[config.mk]
export PLATFORM = ihp-sg13g2
export DESIGN_NAME = pipeline_hazard_ctrl
export DESIGN_NICKNAME = d
export VERILOG_FILES = /design/src/rtl/pipeline_pkg.sv /design/src/rtl/forward_unit.sv /design/src/rtl/pipeline_hazard_ctrl.sv
export SDC_FILE = /design/constraint.sdc
export NUM_CORES = 1
export LEC_CHECK = 0
export BUFFER_PORTS_ARGS = -buffer_cell sg13g2_buf_1
export CAP_MARGIN = 25
export CELL_PAD_IN_SITES_DETAIL_PLACEMENT = 0
export CELL_PAD_IN_SITES_GLOBAL_PLACEMENT = 1
export CORE_AREA = 18 18 158 147
export CTS_BUF_LIST = sg13g2_buf_8
export CTS_CLUSTER_SIZE = 6
export DETAILED_ROUTE_END_ITERATION = 6
export DIE_AREA = 0 0 176 165
export PLACE_DENSITY = 0.84
export REMOVE_ABC_BUFFERS = 1
export SETUP_SLACK_MARGIN = 0.3
export SYNTH_ARGS = -nofsm -noshare
export SYNTH_HDL_FRONTEND = slang
export SYNTH_SLANG_ARGS = --single-unit
[constraint.sdc]
create_clock -name clk -period 2.09 [get_ports clk]
set_input_delay 0.627 -clock clk [delete_from_list [all_inputs] [get_ports clk]]
set_output_delay 0.627 -clock clk [all_outputs]
set_load 0.02 [all_outputs]
[src/rtl/pipeline_pkg.sv]
// Shared definitions for the pipeline hazard controller: sequencing states,
// forwarding-select encodings and the hard-wired zero register.
package pipeline_pkg;

  typedef enum logic [1:0] {
    RUN    = 2'd0,
    FREEZE = 2'd1,
    REPLAY = 2'd2
  } hazard_state_e;

  localparam logic [1:0] FWD_RF  = 2'd0;
  localparam logic [1:0] FWD_MEM = 2'd1;
  localparam logic [1:0] FWD_WB  = 2'd2;

  localparam logic [4:0] REG_ZERO = 5'd0;

  // True when a writing stage targets src; register 0 never matches.
  function automatic logic dst_hit(input logic       wr_en,
                                   input logic [4:0] dst,
                                   input logic [4:0] src);
    return wr_en && (dst != REG_ZERO) && (dst == src);
  endfunction

endpackage

[src/rtl/forward_unit.sv]
// Operand forwarding select for one EX source operand. The youngest producer
// (EX_MEM) wins over the older one (MEM_WB).
module forward_unit
  import pipeline_pkg::*;
(
  input  logic [4:0] src_i,
  input  logic       mem_reg_write_i,
  input  logic [4:0] mem_dst_i,
  input  logic       wb_reg_write_i,
  input  logic [4:0] wb_dst_i,
  output logic [1:0] fwd_sel_o
);

  // Pick the nearest pipeline stage that will write this operand.
  always_comb begin
    fwd_sel_o = FWD_RF;
    if (dst_hit(mem_reg_write_i, mem_dst_i, src_i)) begin
      fwd_sel_o = FWD_MEM;
    end else if (dst_hit(wb_reg_write_i, wb_dst_i, src_i)) begin
      fwd_sel_o = FWD_WB;
    end else begin
      fwd_sel_o = FWD_RF;
    end
  end

endmodule

[src/rtl/pipeline_hazard_ctrl.sv]
// Hazard and sequencing controller for the five-stage pipeline: forwarding,
// load-use stalls, branch/jump redirects, and memory-wait freeze with a
// deferred redirect replay. Optional performance counters are built when
// PIPELINE_HAZARD_PERF_EN is defined.
module pipeline_hazard_ctrl
  import pipeline_pkg::*;
#(
  parameter int unsigned CNT_W = 32
) (
  input  logic             clk,
  input  logic             reset,
  input  logic [4:0]       id_rs,
  input  logic [4:0]       id_rt,
  input  logic             id_uses_rs,
  input  logic             id_uses_rt,
  input  logic             id_jump,
  input  logic [31:0]      id_jump_target,
  input  logic [4:0]       ex_rs,
  input  logic [4:0]       ex_rt,
  input  logic             ex_mem_read,
  input  logic [4:0]       ex_dst,
  input  logic             ex_branch_taken,
  input  logic [31:0]      ex_branch_target,
  input  logic             mem_reg_write,
  input  logic [4:0]       mem_dst,
  input  logic             wb_reg_write,
  input  logic [4:0]       wb_dst,
  input  logic             mem_wait,
  output logic             pc_stall,
  output logic             if_id_stall,
  output logic             id_ex_stall,
  output logic             ex_mem_stall,
  output logic             if_id_flush,
  output logic             id_ex_flush,
  output logic             mem_wb_flush,
  output logic             redirect_valid,
  output logic [31:0]      redirect_pc,
  output logic [1:0]       fwd_a,
  output logic [1:0]       fwd_b
`ifdef PIPELINE_HAZARD_PERF_EN
  ,
  output logic [CNT_W-1:0] stall_cycles,
  output logic [CNT_W-1:0] flush_events,
  output logic [CNT_W-1:0] freeze_cycles
`endif
);

  hazard_state_e state_q, state_d;
  logic          pending_q, pending_d;
  logic [31:0]   pending_pc_q, pending_pc_d;

  logic          load_use_s;
  logic [1:0]    fwd_a_s, fwd_b_s;
  logic          pc_stall_s, if_id_stall_s, id_ex_stall_s, ex_mem_stall_s;
  logic          if_id_flush_s, id_ex_flush_s, mem_wb_flush_s;
  logic          redirect_valid_s;
  logic [31:0]   redirect_pc_s;

  forward_unit u_fwd_a (
    .src_i           (ex_rs),
    .mem_reg_write_i (mem_reg_write),
    .mem_dst_i       (mem_dst),
    .wb_reg_write_i  (wb_reg_write),
    .wb_dst_i        (wb_dst),
    .fwd_sel_o       (fwd_a_s)
  );

  forward_unit u_fwd_b (
    .src_i           (ex_rt),
    .mem_reg_write_i (mem_reg_write),
    .mem_dst_i       (mem_dst),
    .wb_reg_write_i  (wb_reg_write),
    .wb_dst_i        (wb_dst),
    .fwd_sel_o       (fwd_b_s)
  );

  // Load in EX whose destination is a source the ID instruction really reads.
  always_comb begin
    load_use_s = 1'b0;
    if (ex_mem_read && (ex_dst != REG_ZERO)) begin
      load_use_s = (id_uses_rs && (id_rs == ex_dst)) ||
                   (id_uses_rt && (id_rt == ex_dst));
    end else begin
      load_use_s = 1'b0;
    end
  end

  // Sequencing decisions and next-state for RUN / FREEZE / REPLAY.
  always_comb begin
    state_d          = state_q;
    pending_d        = pending_q;
    pending_pc_d     = pending_pc_q;
    pc_stall_s       = 1'b0;
    if_id_stall_s    = 1'b0;
    id_ex_stall_s    = 1'b0;
    ex_mem_stall_s   = 1'b0;
    if_id_flush_s    = 1'b0;
    id_ex_flush_s    = 1'b0;
    mem_wb_flush_s   = 1'b0;
    redirect_valid_s = 1'b0;
    redirect_pc_s    = 32'd0;

    case (state_q)
      RUN: begin
        if (mem_wait) begin
          // A redirect seen now is parked and replayed after the freeze.
          state_d = FREEZE;
          if (ex_branch_taken) begin
            pending_d    = 1'b1;
            pending_pc_d = ex_branch_target;
          end else if (id_jump) begin
            pending_d    = 1'b1;
            pending_pc_d = id_jump_target;
          end else begin
            pending_d    = 1'b0;
          end
        end else if (ex_branch_taken) begin
          redirect_valid_s = 1'b1;
          redirect_pc_s    = ex_branch_target;
          if_id_flush_s    = 1'b1;
          id_ex_flush_s    = 1'b1;
        end else if (load_use_s) begin
          pc_stall_s    = 1'b1;
          if_id_stall_s = 1'b1;
          id_ex_flush_s = 1'b1;
        end else if (id_jump) begin
          redirect_valid_s = 1'b1;
          redirect_pc_s    = id_jump_target;
          if_id_flush_s    = 1'b1;
        end else begin
          state_d = RUN;
        end
      end

      FREEZE: begin
        pc_stall_s     = 1'b1;
        if_id_stall_s  = 1'b1;
        id_ex_stall_s  = 1'b1;
        ex_mem_stall_s = 1'b1;
        mem_wb_flush_s = 1'b1;
        if (!mem_wait) begin
          state_d = pending_q ? REPLAY : RUN;
        end else begin
          state_d = FREEZE;
        end
      end

      REPLAY: begin
        // The parked redirect always completes, even if mem_wait rises now.
        redirect_valid_s = 1'b1;
        redirect_pc_s    = pending_pc_q;
        if_id_flush_s    = 1'b1;
        id_ex_flush_s    = 1'b1;
        pending_d        = 1'b0;
        state_d          = mem_wait ? FREEZE : RUN;
      end

      default: begin
        state_d   = RUN;
        pending_d = 1'b0;
      end
    endcase
  end

  // Outputs are forced low while reset is held so they drop asynchronously.
  always_comb begin
    if (!reset) begin
      pc_stall       = 1'b0;
      if_id_stall    = 1'b0;
      id_ex_stall    = 1'b0;
      ex_mem_stall   = 1'b0;
      if_id_flush    = 1'b0;
      id_ex_flush    = 1'b0;
      mem_wb_flush   = 1'b0;
      redirect_valid = 1'b0;
      redirect_pc    = 32'd0;
      fwd_a          = FWD_RF;
      fwd_b          = FWD_RF;
    end else begin
      pc_stall       = pc_stall_s;
      if_id_stall    = if_id_stall_s;
      id_ex_stall    = id_ex_stall_s;
      ex_mem_stall   = ex_mem_stall_s;
      if_id_flush    = if_id_flush_s;
      id_ex_flush    = id_ex_flush_s;
      mem_wb_flush   = mem_wb_flush_s;
      redirect_valid = redirect_valid_s;
      redirect_pc    = redirect_pc_s;
      fwd_a          = fwd_a_s;
      fwd_b          = fwd_b_s;
    end
  end

  // Sequencing state, pending flag and parked redirect target.
  always_ff @(posedge clk or negedge reset) begin
    if (!reset) begin
      state_q      <= RUN;
      pending_q    <= 1'b0;
      pending_pc_q <= 32'd0;
    end else begin
      state_q      <= state_d;
      pending_q    <= pending_d;
      pending_pc_q <= pending_pc_d;
    end
  end

`ifdef PIPELINE_HAZARD_PERF_EN
  logic [CNT_W-1:0] stall_cnt_q, flush_cnt_q, freeze_cnt_q;

  // Free-running event counters; they wrap naturally at 2^CNT_W.
  always_ff @(posedge clk or negedge reset) begin
    if (!reset) begin
      stall_cnt_q  <= {CNT_W{1'b0}};
      flush_cnt_q  <= {CNT_W{1'b0}};
      freeze_cnt_q <= {CNT_W{1'b0}};
    end else begin
      if (pc_stall) begin
        stall_cnt_q <= stall_cnt_q + CNT_W'(1);
      end else begin
        stall_cnt_q <= stall_cnt_q;
      end
      if (redirect_valid) begin
        flush_cnt_q <= flush_cnt_q + CNT_W'(1);
      end else begin
        flush_cnt_q <= flush_cnt_q;
      end
      if (state_q == FREEZE) begin
        freeze_cnt_q <= freeze_cnt_q + CNT_W'(1);
      end else begin
        freeze_cnt_q <= freeze_cnt_q;
      end
    end
  end

  assign stall_cycles  = stall_cnt_q;
  assign flush_events  = flush_cnt_q;
  assign freeze_cycles = freeze_cnt_q;
`endif

endmodule

==> results of run 1 <==
cell type report:
class	instances	area, um^2
Fill cell	1072	9030
Inverter	2	10.9
Multi-Input combinational cell	364	3770
Clock inverter	5	27.2
Clock buffer	9	212
Sequential cell	35	1710
Timing Repair Buffer	264	2660
placed cells by master, fill, tap and decap left out, types with 2 or more instances in the layout:
cell	instances
a21oi_1	34
a221oi_1	32
a22oi_1	66
and2_1	7
buf_1	159
buf_16	7
buf_2	73
buf_4	7
buf_8	27
dfrbpq_1	35
inv_1	7
nand2_1	66
nand2b_1	34
nand3_1	4
nor2b_1	33
nor2b_2	2
nor3_1	2
nor4_2	7
o21ai_1	36
or4_1	4
xnor2_1	8
xor2_1	22
synthesized netlist by cell type, types with 8 or more instances:
library cell	n	area (um^2)
dfrbpq_1	35	1710
buf_1	33	240
nor2b_1	34	308
a22oi_1	66	716
a221oi_1	32	464
o21ai_1	36	327
xor2_1	22	319
buf_2	13	118
nand2b_1	34	308
nand2_1	66	479
xnor2_1	8	116
a21oi_1	35	318
power by group through the flow:
stage	Sequential, mW	Clock, mW	Combinational (mW)
5_1_grt	1.13	0.560	0.541
4_1_cts	1.12	0.530	0.476
3_3_place_gp	1.12	0	0.426
3_5_place_dp	1.13	0	0.443
2_1_floorplan	1.11	0	0.221
6_report	1.12	0.518	0.495
worst paths after layout:
kind                                   startpoint                           to  slack (ps)
max                                     ex_dst[4]              redirect_pc[19]        -190
max in group asynchronous                   reset  pending_pc_q[1]$_DFFE_PN0P_         650
min reg2reg                 pending_q$_DFFE_PN0P_       state_q[1]$_DFFE_PN0P_         280
min in group asynchronous                   reset  pending_pc_q[5]$_DFFE_PN0P_         760
min                         pending_q$_DFFE_PN0P_       state_q[1]$_DFFE_PN0P_         280
max reg2reg                state_q[0]$_DFFE_PN0P_  pending_pc_q[0]$_DFFE_PN0P_         980
sequential cells by signal, summed over array words and instances (netlist names):
name          flops
pending_q         1
state_q           2
pending_pc_q     32
layer usage:
| layer | part of all wire [%] | up-vias |
|---|---|---|
| Metal5 | 0 | - |
| Metal4 | 3.3 | 0 |
| Metal3 | 45 | 118 |
| Metal2 | 51 | 1884 |
| Metal1 | - | 2134 |
cells by family after synthesis:
| logic type | count (synthesis) | share of synthesized area [%] |
|---|---|---|
| buffers and inverters | 51 | 7.49 |
| DFF | 35 | 29.3 |
| xor gates and xnor gates | 30 | 7.43 |
| AOI/OAI and AO/OA | 170 | 31.4 |
| and+or+nand+nor | 164 | 24.5 |
timing repair:
item,CTS,global route
endpoints found under the setup margin,44,41
gates cloned,0,0
pin swaps,44,17
gates resized for setup,78,18
setup buffers,6,1
critical path, cell delays in order:
cell and delay, ps:
buf_16 60, or4_1 200, o21ai_1 150, nor2_2 110, buf_8 100, buf_16 80
a221oi_1 170, buf_2 160
==> results.ini, run 1 <==
[status]
violations=negative setup slack
status=finished, violations left

[power_and_ir_drop]
seqPwrFrac_pct=52.5
ir_drop_uv=3620
p_per_area_nw_per_um2=254
combPwrFrac_pct=23.2
p_switching_mw=0.506
swShare_pct=23.7
power.leakage_nw=618
cell_internal_pwr_mw=1.63
finalPower_mw=2.13
p_clk_share_pct=24.3

[worst_hold_path]
min_path_cells=1
hold_class=register to register

[drt]
ant_nets=0
drtPass1Iterations=4
avgViaCountPerCell=6.09
wl_metal2_mm=9.31
metal4WireLength_um=605
vias=4136
drt_iter0_markers=209
routed_wl_mm=18.1
wl_metal3_mm=8.19
drc=0
wl_per_cell_um=26.7

[sta]
tightest_slew_ps=247
fmax_mhz=439
finalSetupTns_ps=-5080
whs_ps=280
slew_headroom_pct=90.1
finalCriticalPeriod_ps=2280
finClkSkew_ps=2.64
final_max_slew_viol_count=0
hold_viol=0
drv_fanout=0
fin_ws_ps=-187
rsz0062_at_grt=yes
finalSetupViolCount=38
post-route-period-util_pct=109

[layout]
instances_no_fill=679
final_cell_area_um2=8400
area_growth_pct=43.2
final_core_util_pct=48.2
drive_gt1_share_pct=18.4
antenna_cells=0
layout.nets=785

[global_route]
use_metal4_pct=0.272
grt_pass1_wl_mm=27.5
grt_max_degree=9
antenna_found_initial=0
grtUsagemetal2_pct=20.0
gr-total-overflow=0
grt_most_used_layer=Metal2
grt_pass1_vias=4285
grt_use_metal3_pct=13.5
grt_util_all_layers_pct=8.22

[die]
core_area_um2=17400
dieArea_um2=29000
io_pins=153
initial_core_util_pct=33.6
taps=0
dieHeight_um=165
die_w_um=176
row_count=33

[yosys]
synth.distinct_cells=26
syn_area_um2=5860
syn_area_per_cell_um2=13.0
synthCells=450
synth_seq_area_share_pct=29.3
synth_warnings=1
synth_seq_cells=35
synthFlopType=dfrbpq_1

[clock_tree]
clkSlewWorstSetupHoldPaths_ps=30
hold_buffers=0
clkLatencyLatePin_ps=170
cts_tree=done
cts.path.max_buffers=2
cts_max_level=3
clock-sinks=35
cts.root.buffer_cell=buf_8
cts_made_buffers=9

[worst_setup_path]
crit_fanout=8
crit_arrival_ps=1650
critPathLaunchType=input pin
crit_required_ps=1460
endpoint_kind=output pin
crit_type=input pin to output pin
reg2reg_depth=5

[placement]
place_inst=658
place_ws_ps=-241
dpl_cell_area_um2=7590
hpwl_mm=14.6
io_buffers=152
place.gp.congestion=0.597

[flow_run]
maxCapViolCount=0

(Power assumes the default switching activity.)
==> run 2: changes to the inputs <==
--- a/config.mk
+++ b/config.mk
@@ -5,6 +5,7 @@
 export SDC_FILE = /design/constraint.sdc
 export NUM_CORES = 1
 export LEC_CHECK = 0
+export ABC_CLOCK_PERIOD_IN_PS = 2090
 export BUFFER_PORTS_ARGS = -buffer_cell sg13g2_buf_1
 export CAP_MARGIN = 25
 export CELL_PAD_IN_SITES_DETAIL_PLACEMENT = 0
==> constraint.sdc (replaced) <==
create_clock -name clk -period 2.09 [get_ports clk]
set_input_delay 0.1045 -clock clk [delete_from_list [all_inputs] [get_ports clk]]
set_output_delay 0.1045 -clock clk [all_outputs]
set_load 0.02 [all_outputs]
==> run 2 against run 1 <==
  * The run now ends clean
  * Die area is the same
  * First-iteration DRC count fell by 5.7%
  * Non-clock buffer count decreased by 42
  * Routed wire length shrank 11%
  * Via count is 4.6% lower
  * Global-route usage down 0.69 points
  * Sequential power about the same
  * Critical endpoint is now redirect_pc[11]
  * Largest cell class unchanged
==> results.ini, run 2 (same netlist as run 1, synthesis figures left out) <==
[status]
status=complete, no violations  ; was finished, violations left

[layout]
antenna_cells=0  ; unchanged
drive_gt1_share_pct=2.35  ; was 18.4%
final_core_util_pct=41.8  ; was 48.2%
largest-register=pending_pc_q  ; unchanged
instances_no_fill=637  ; was 679
area_growth_pct=24.3  ; was 43.2%
final_cell_area_um2=7290  ; was 8400 um^2
largest_reg_flops=32  ; unchanged
final_cell_mix=buf_1 (220), nand2_1 (66), a22oi_1 (66)  ; was buf_1 (159), buf_2 (73), nand2_1 (66), a22oi_1 (66), o21ai_1 (36)
layout_commonest_cell=buf_1  ; unchanged
top_regs=pending_pc_q: 32 flops, state_q: 2 flops, pending_q: 1 flops  ; unchanged
num-fill-cells=1136  ; was 1072
layout.nets=743  ; was 785

[sta]
drv_fanout=0  ; unchanged
post-route-period-util_pct=77.9  ; was 109%
finClkSkew_ps=2.03  ; was 2.64 ps
finalSetupViolCount=0  ; was 38
tightest_slew_ps=509  ; was 247 ps
slew_headroom_pct=79.7  ; was 90.1%
whs_ps=151  ; was 280 ps
rsz0062_at_grt=no  ; was yes
finalSetupTns_ps=0  ; was -5080 ps
finalCriticalPeriod_ps=1630  ; was 2280 ps
fmax_mhz=615  ; was 439 MHz
hold_viol=0  ; unchanged
fin_ws_ps=463  ; was -187 ps
final_max_slew_viol_count=0  ; unchanged

[worst_setup_path]
slowest_delay_ps=220  ; was 200 ps
cpMaxStageDelayCell=buf_1  ; was or4_1
endpoint_kind=output pin  ; unchanged
crit_fanout=8  ; unchanged
crit_type=input pin to output pin  ; unchanged
critPathLaunchType=input pin  ; unchanged
cp_common_cell=buf_1  ; was buf_16
crit_chain=buf_1 -> xor2_1 -> nor4_2 -> a22oi_1 -> nor2_2 -> buf_1 -> buf_1 -> a221oi_1 -> buf_1  ; was buf_16 -> or4_1 -> o21ai_1 -> nor2_2 -> buf_8 -> buf_16 -> a221oi_1 -> buf_2
crit_required_ps=1990  ; was 1460 ps
crit_arrival_ps=1520  ; was 1650 ps

[placement]
hpwl_mm=13.8  ; was 14.6 mm
io_buffers=152  ; unchanged
place_ws_ps=414  ; was -241 ps
dpl_cell_area_um2=7050  ; was 7590 um^2
place.gp.congestion=0.583  ; was 0.597
place_inst=623  ; was 658

[die]
io_pins=153  ; unchanged
die_w_um=176  ; unchanged
core_area_um2=17400  ; unchanged
dieArea_um2=29000  ; unchanged
row_count=33  ; unchanged
initial_core_util_pct=33.6  ; unchanged
dieHeight_um=165  ; unchanged
taps=0  ; unchanged

[power_and_ir_drop]
power.leakage_nw=658  ; was 618 nW
p_per_area_nw_per_um2=279  ; was 254 nW/um^2
ir_drop_uv=10100  ; was 3620 uV
finalPower_mw=2.03  ; was 2.13 mW

[worst_hold_path]
hold_class=input pin to register  ; was register to register

[flow_run]
maxCapViolCount=0  ; unchanged

[drt]
routed_wl_mm=16.1  ; was 18.1 mm
drc=0  ; unchanged
vias=3947  ; was 4136
avgViaCountPerCell=6.20  ; was 6.09
wl_per_cell_um=25.3  ; was 26.7 um
ant_nets=0  ; unchanged
drt_iter0_markers=197  ; was 209
drtPass1Iterations=4  ; unchanged

[clock_tree]
cts_tree=done  ; unchanged
postCtsSetupRepairBufs=0  ; was 6
clkLatencyLatePin_ps=170  ; about the same
cts_max_level=3  ; unchanged
clock-sinks=35  ; unchanged
cts.root.buffer_cell=buf_8  ; unchanged
cts.path.max_buffers=2  ; unchanged
cts_resized=0  ; was 78
cts_made_buffers=9  ; unchanged
clkSlewWorstSetupHoldPaths_ps=30  ; about the same
hold_buffers=0  ; unchanged

[global_route]
grt_util_all_layers_pct=7.53  ; was 8.22%
grt_pass1_wl_mm=25.3  ; was 27.5 mm
grt_max_degree=9  ; unchanged
gr-total-overflow=0  ; unchanged
antenna_found_initial=0  ; unchanged
grt_pass1_vias=4036  ; was 4285

-- run 2: cell count changes in the layout (fill, tap and decap cells not counted), sizes merged --
cell,before,now
buf,273,231
-- run 2: worst max-delay path: cells and delay by family --
family / cells / cell delay [ps]
AND/OR/NAND/NOR: 2 / 350
XOR/XNOR: 1 / 120
AO/OA/AOI/OAI: 2 / 270
buffers and inverters: 4 / 670
-- run 2: area by class of cell --
type	count	area (um^2)	share of cell area, %
timing repair buffer	222	1610	22.2
inverter	2	10.9	0.149
sequential	35	1710	23.5
multi-input combinational	364	3710	50.9
clock buffer	9	212	2.91
clock inverter	5	27.2	0.373
-- run 2: path summary, 6_finish.rpt --
| path | to | startpoint | slack, ps | cells past startpoint |
|---|---|---|---|---|
| max in group asynchronous | pending_pc_q[3]$_DFFE_PN0P_ | reset | 1340 | 3 |
| hold reg to reg | state_q[1]$_DFFE_PN0P_ | pending_q$_DFFE_PN0P_ | 290 | 1 |
| setup / recovery | redirect_pc[11] | ex_dst[3] | 460 | 9 |
| min in group asynchronous | pending_q$_DFFE_PN0P_ | reset | 450 | 2 |
| hold / removal | state_q[0]$_DFFE_PN0P_ | mem_wait | 150 | 3 |
| setup reg to reg | pending_pc_q[24]$_DFFE_PN0P_ | state_q[0]$_DFFE_PN0P_ | 920 | 5 |
-- run 2: where the power goes --
group,total (mW),switching [mW],internal (mW)
clock,0.512,0.188,0.323
combinational,0.403,0.231,0.172
sequential,1.12,0.0589,1.06
total,2.04,0.478,1.56
-- run 2: layer usage --
layer   track usage [%]  vias up  wire length, um
Metal1                -     2048                -
Metal2             18.2     1816             8040
Metal3             12.6       83             7800
Metal4                0        0              301
Metal5                0        -                0
==> run 3: changes to the inputs <==
--- a/config.mk
+++ b/config.mk
@@ -5,17 +5,17 @@
 export SDC_FILE = /design/constraint.sdc
 export NUM_CORES = 1
 export LEC_CHECK = 0
-export ABC_CLOCK_PERIOD_IN_PS = 2090
+export ABC_CLOCK_PERIOD_IN_PS = 1700
 export BUFFER_PORTS_ARGS = -buffer_cell sg13g2_buf_1
 export CAP_MARGIN = 25
 export CELL_PAD_IN_SITES_DETAIL_PLACEMENT = 0
 export CELL_PAD_IN_SITES_GLOBAL_PLACEMENT = 1
-export CORE_AREA = 18 18 158 147
+export CORE_AREA = 18 18 150 140
 export CTS_BUF_LIST = sg13g2_buf_8
 export CTS_CLUSTER_SIZE = 6
 export DETAILED_ROUTE_END_ITERATION = 6
-export DIE_AREA = 0 0 176 165
-export PLACE_DENSITY = 0.84
+export DIE_AREA = 0 0 168 158
+export PLACE_DENSITY = 0.89
 export REMOVE_ABC_BUFFERS = 1
 export SETUP_SLACK_MARGIN = 0.3
 export SYNTH_ARGS = -nofsm -noshare
==> constraint.sdc (replaced) <==
create_clock -name clk -period 1.7 [get_ports clk]
set_input_delay 0.085 -clock clk [delete_from_list [all_inputs] [get_ports clk]]
set_output_delay 0.085 -clock clk [all_outputs]
set_load 0.02 [all_outputs]
==> run 3 against run 2 <==
  * Cell count increased by 1.7%
  * Combinational power rose by 27%
  * Clock power increased by 23%
==> results.ini, run 3 (same netlist as run 1, synthesis figures left out) <==
[drt]
metal4WireLength_um=339  ; was 301 um
drt_iter0_markers=180  ; was 197
ant_nets=0  ; unchanged
avgViaCountPerCell=6.13  ; was 6.20
vias=3972  ; was 3947
drtPass1Iterations=4  ; unchanged
drc=0  ; unchanged
routed_wl_mm=16.3  ; was 16.1 mm
wl_metal3_mm=7.22  ; was 7.80 mm
wl_per_cell_um=25.1  ; was 25.3 um
wl_metal2_mm=8.72  ; was 8.04 mm

[clock_tree]
clkLatencyLatePin_ps=170  ; about the same
cts.root.buffer_cell=buf_8  ; unchanged
cts_made_buffers=9  ; unchanged
clkSlewWorstSetupHoldPaths_ps=30  ; about the same
clock-sinks=35  ; unchanged
cts.path.max_buffers=2  ; unchanged
cts_max_level=3  ; unchanged
cts_tree=done  ; unchanged

[placement]
place_ws_ps=344  ; was 414 ps
place_inst=631  ; was 623
place.gp.congestion=0.586  ; was 0.583
hpwl_mm=13.6  ; was 13.8 mm
io_buffers=152  ; unchanged

[worst_hold_path]
min_path_cells=3  ; unchanged
hold_end=state_q[0]$_DFFE_PN0P_  ; unchanged
hold_class=input pin to register  ; unchanged
hp-start=mem_wait  ; unchanged

[worst_setup_path]
crit_required_ps=1620  ; was 1990 ps
reg2reg_depth=5  ; unchanged
crit_fanout=8  ; unchanged
critPathLaunchType=register  ; was input pin
endpoint_kind=output pin  ; unchanged
timing.rr.start=state_q[1]$_DFFE_PN0P_  ; was state_q[0]$_DFFE_PN0P_
crit_type=register to output pin  ; was input pin to output pin
crit_arrival_ps=1240  ; was 1520 ps
r2r_end=pending_pc_q[8]$_DFFE_PN0P_  ; was pending_pc_q[24]$_DFFE_PN0P_
r2r_slack_ps=450  ; was 920 ps

[layout]
largest-register=pending_pc_q  ; unchanged
final_cell_mix=buf_1 (203), nand2_1 (66), a22oi_1 (66)  ; was buf_1 (220), nand2_1 (66), a22oi_1 (66)
largest_reg_flops=32  ; unchanged
layout_commonest_cell=buf_1  ; unchanged
top_regs=pending_pc_q: 32 flops, state_q: 2 flops, pending_q: 1 flops  ; unchanged
layout.nets=754  ; was 743
area_growth_pct=27.9  ; was 24.3%
instances_no_fill=648  ; was 637
antenna_cells=0  ; unchanged
drive_gt1_share_pct=6.79  ; was 2.35%

[global_route]
antenna_found_initial=0  ; unchanged
grt_util_all_layers_pct=8.16  ; was 7.53%
grt_pass1_wl_mm=25.0  ; was 25.3 mm
grt_max_degree=9  ; unchanged
gr-total-overflow=0  ; unchanged
grt_pass1_vias=3953  ; was 4036

[status]
status=complete, no violations  ; unchanged

[die]
die_w_um=168  ; was 176 um
taps=0  ; unchanged
dieArea_um2=26500  ; was 29000 um^2
dieHeight_um=158  ; was 165 um
row_count=32  ; was 33
initial_core_util_pct=36.8  ; was 33.6%
io_pins=153  ; unchanged
core_area_um2=15900  ; was 17400 um^2

[power_and_ir_drop]
power.leakage_nw=556  ; was 658 nW
ir_drop_uv=6690  ; was 10100 uV
p_per_area_nw_per_um2=336  ; was 279 nW/um^2

[flow_run]
maxCapViolCount=0  ; unchanged

[sta]
rsz0062_at_grt=yes  ; was no
finalSetupViolCount=0  ; unchanged
finalCriticalPeriod_ps=1330
finClkSkew_ps=1.74  ; was 2.03 ps
hold_viol=0  ; unchanged
slew_headroom_pct=87.6  ; was 79.7%
fmax_mhz=754
tightest_slew_ps=311  ; was 509 ps
fin_ws_ps=374  ; was 463 ps
final_max_slew_viol_count=0  ; unchanged
post-route-period-util_pct=78.0
drv_fanout=0  ; unchanged

## run 3: cell count changes in the layout (fill, tap and decap cells not counted), sizes merged
cell / delta
buf: +11
## run 3: through the flow
step	utilization [%]	area, um^2	hold WS, ps	setup TNS [ps]	total power [mW]
floorplan	-	5430	182	-14180	1.63
global placement	45.0	7160	276	0	1.86
detailed placement	45.0	7160	277	0	1.88
CTS	46.7	7430	109	0	2.52
global route	47.1	7500	147	0	2.64
finish	47.1	7500	146	0	2.52
## run 3: what timing repair did
action                     CTS  global route
resized for setup            4            20
hold buffers                 0             0
pin swaps                    0             2
gates cloned                 0             0
setup buffers                1             2
setup endpoints to repair   18            29
## run 3: area by class of cell
cell class	instances	area [um^2]
timing repair buffer	233	1810
clock inverter	5	27.2
fill	1001	8410
sequential	35	1710
inverter	2	10.9
multi-input combinational	364	3720
clock buffer	9	212
## run 3: how the worst max path moves through the flow
stage	slack, ps	from	end	cells past startpoint
6_report	370	state_q[1]$_DFFE_PN0P_	redirect_pc[28]	6
2_1_floorplan	-260	state_q[0]$_DFFE_PN0P_	pending_pc_q[0]$_DFFE_PN0P_	3
3_3_place_gp	380	ex_dst[0]	redirect_pc[13]	8
3_5_place_dp	340	ex_dst[0]	redirect_pc[13]	8
5_1_grt	280	state_q[1]$_DFFE_PN0P_	redirect_pc[21]	6
4_1_cts	340	state_q[0]$_DFFE_PN0P_	redirect_pc[26]	6
## run 3: routing by layer
layer | vias to the layer above | part of all wire, % | global-route usage (%)
Metal4 | 0 | 2.1 | 0
Metal1 | 2076 | - | -
Metal5 | - | 0 | 0
Metal3 | 73 | 44 | 12.5
Metal2 | 1823 | 54 | 21.3
## run 3: power by group
| group | internal, mW | switching, mW | total (mW) |
|---|---|---|---|
| clock | 0.397 | 0.234 | 0.631 |
| sequential | 1.30 | 0.0741 | 1.38 |
| combinational | 0.225 | 0.286 | 0.512 |
## run 3: critical path, cell delays in order, from the launching register on
cell	delay (ps)
dfrbpq_1	230
nor2b_2	180
buf_8	110
buf_1	150
nand2_1	90
a221oi_1	160
buf_2	140
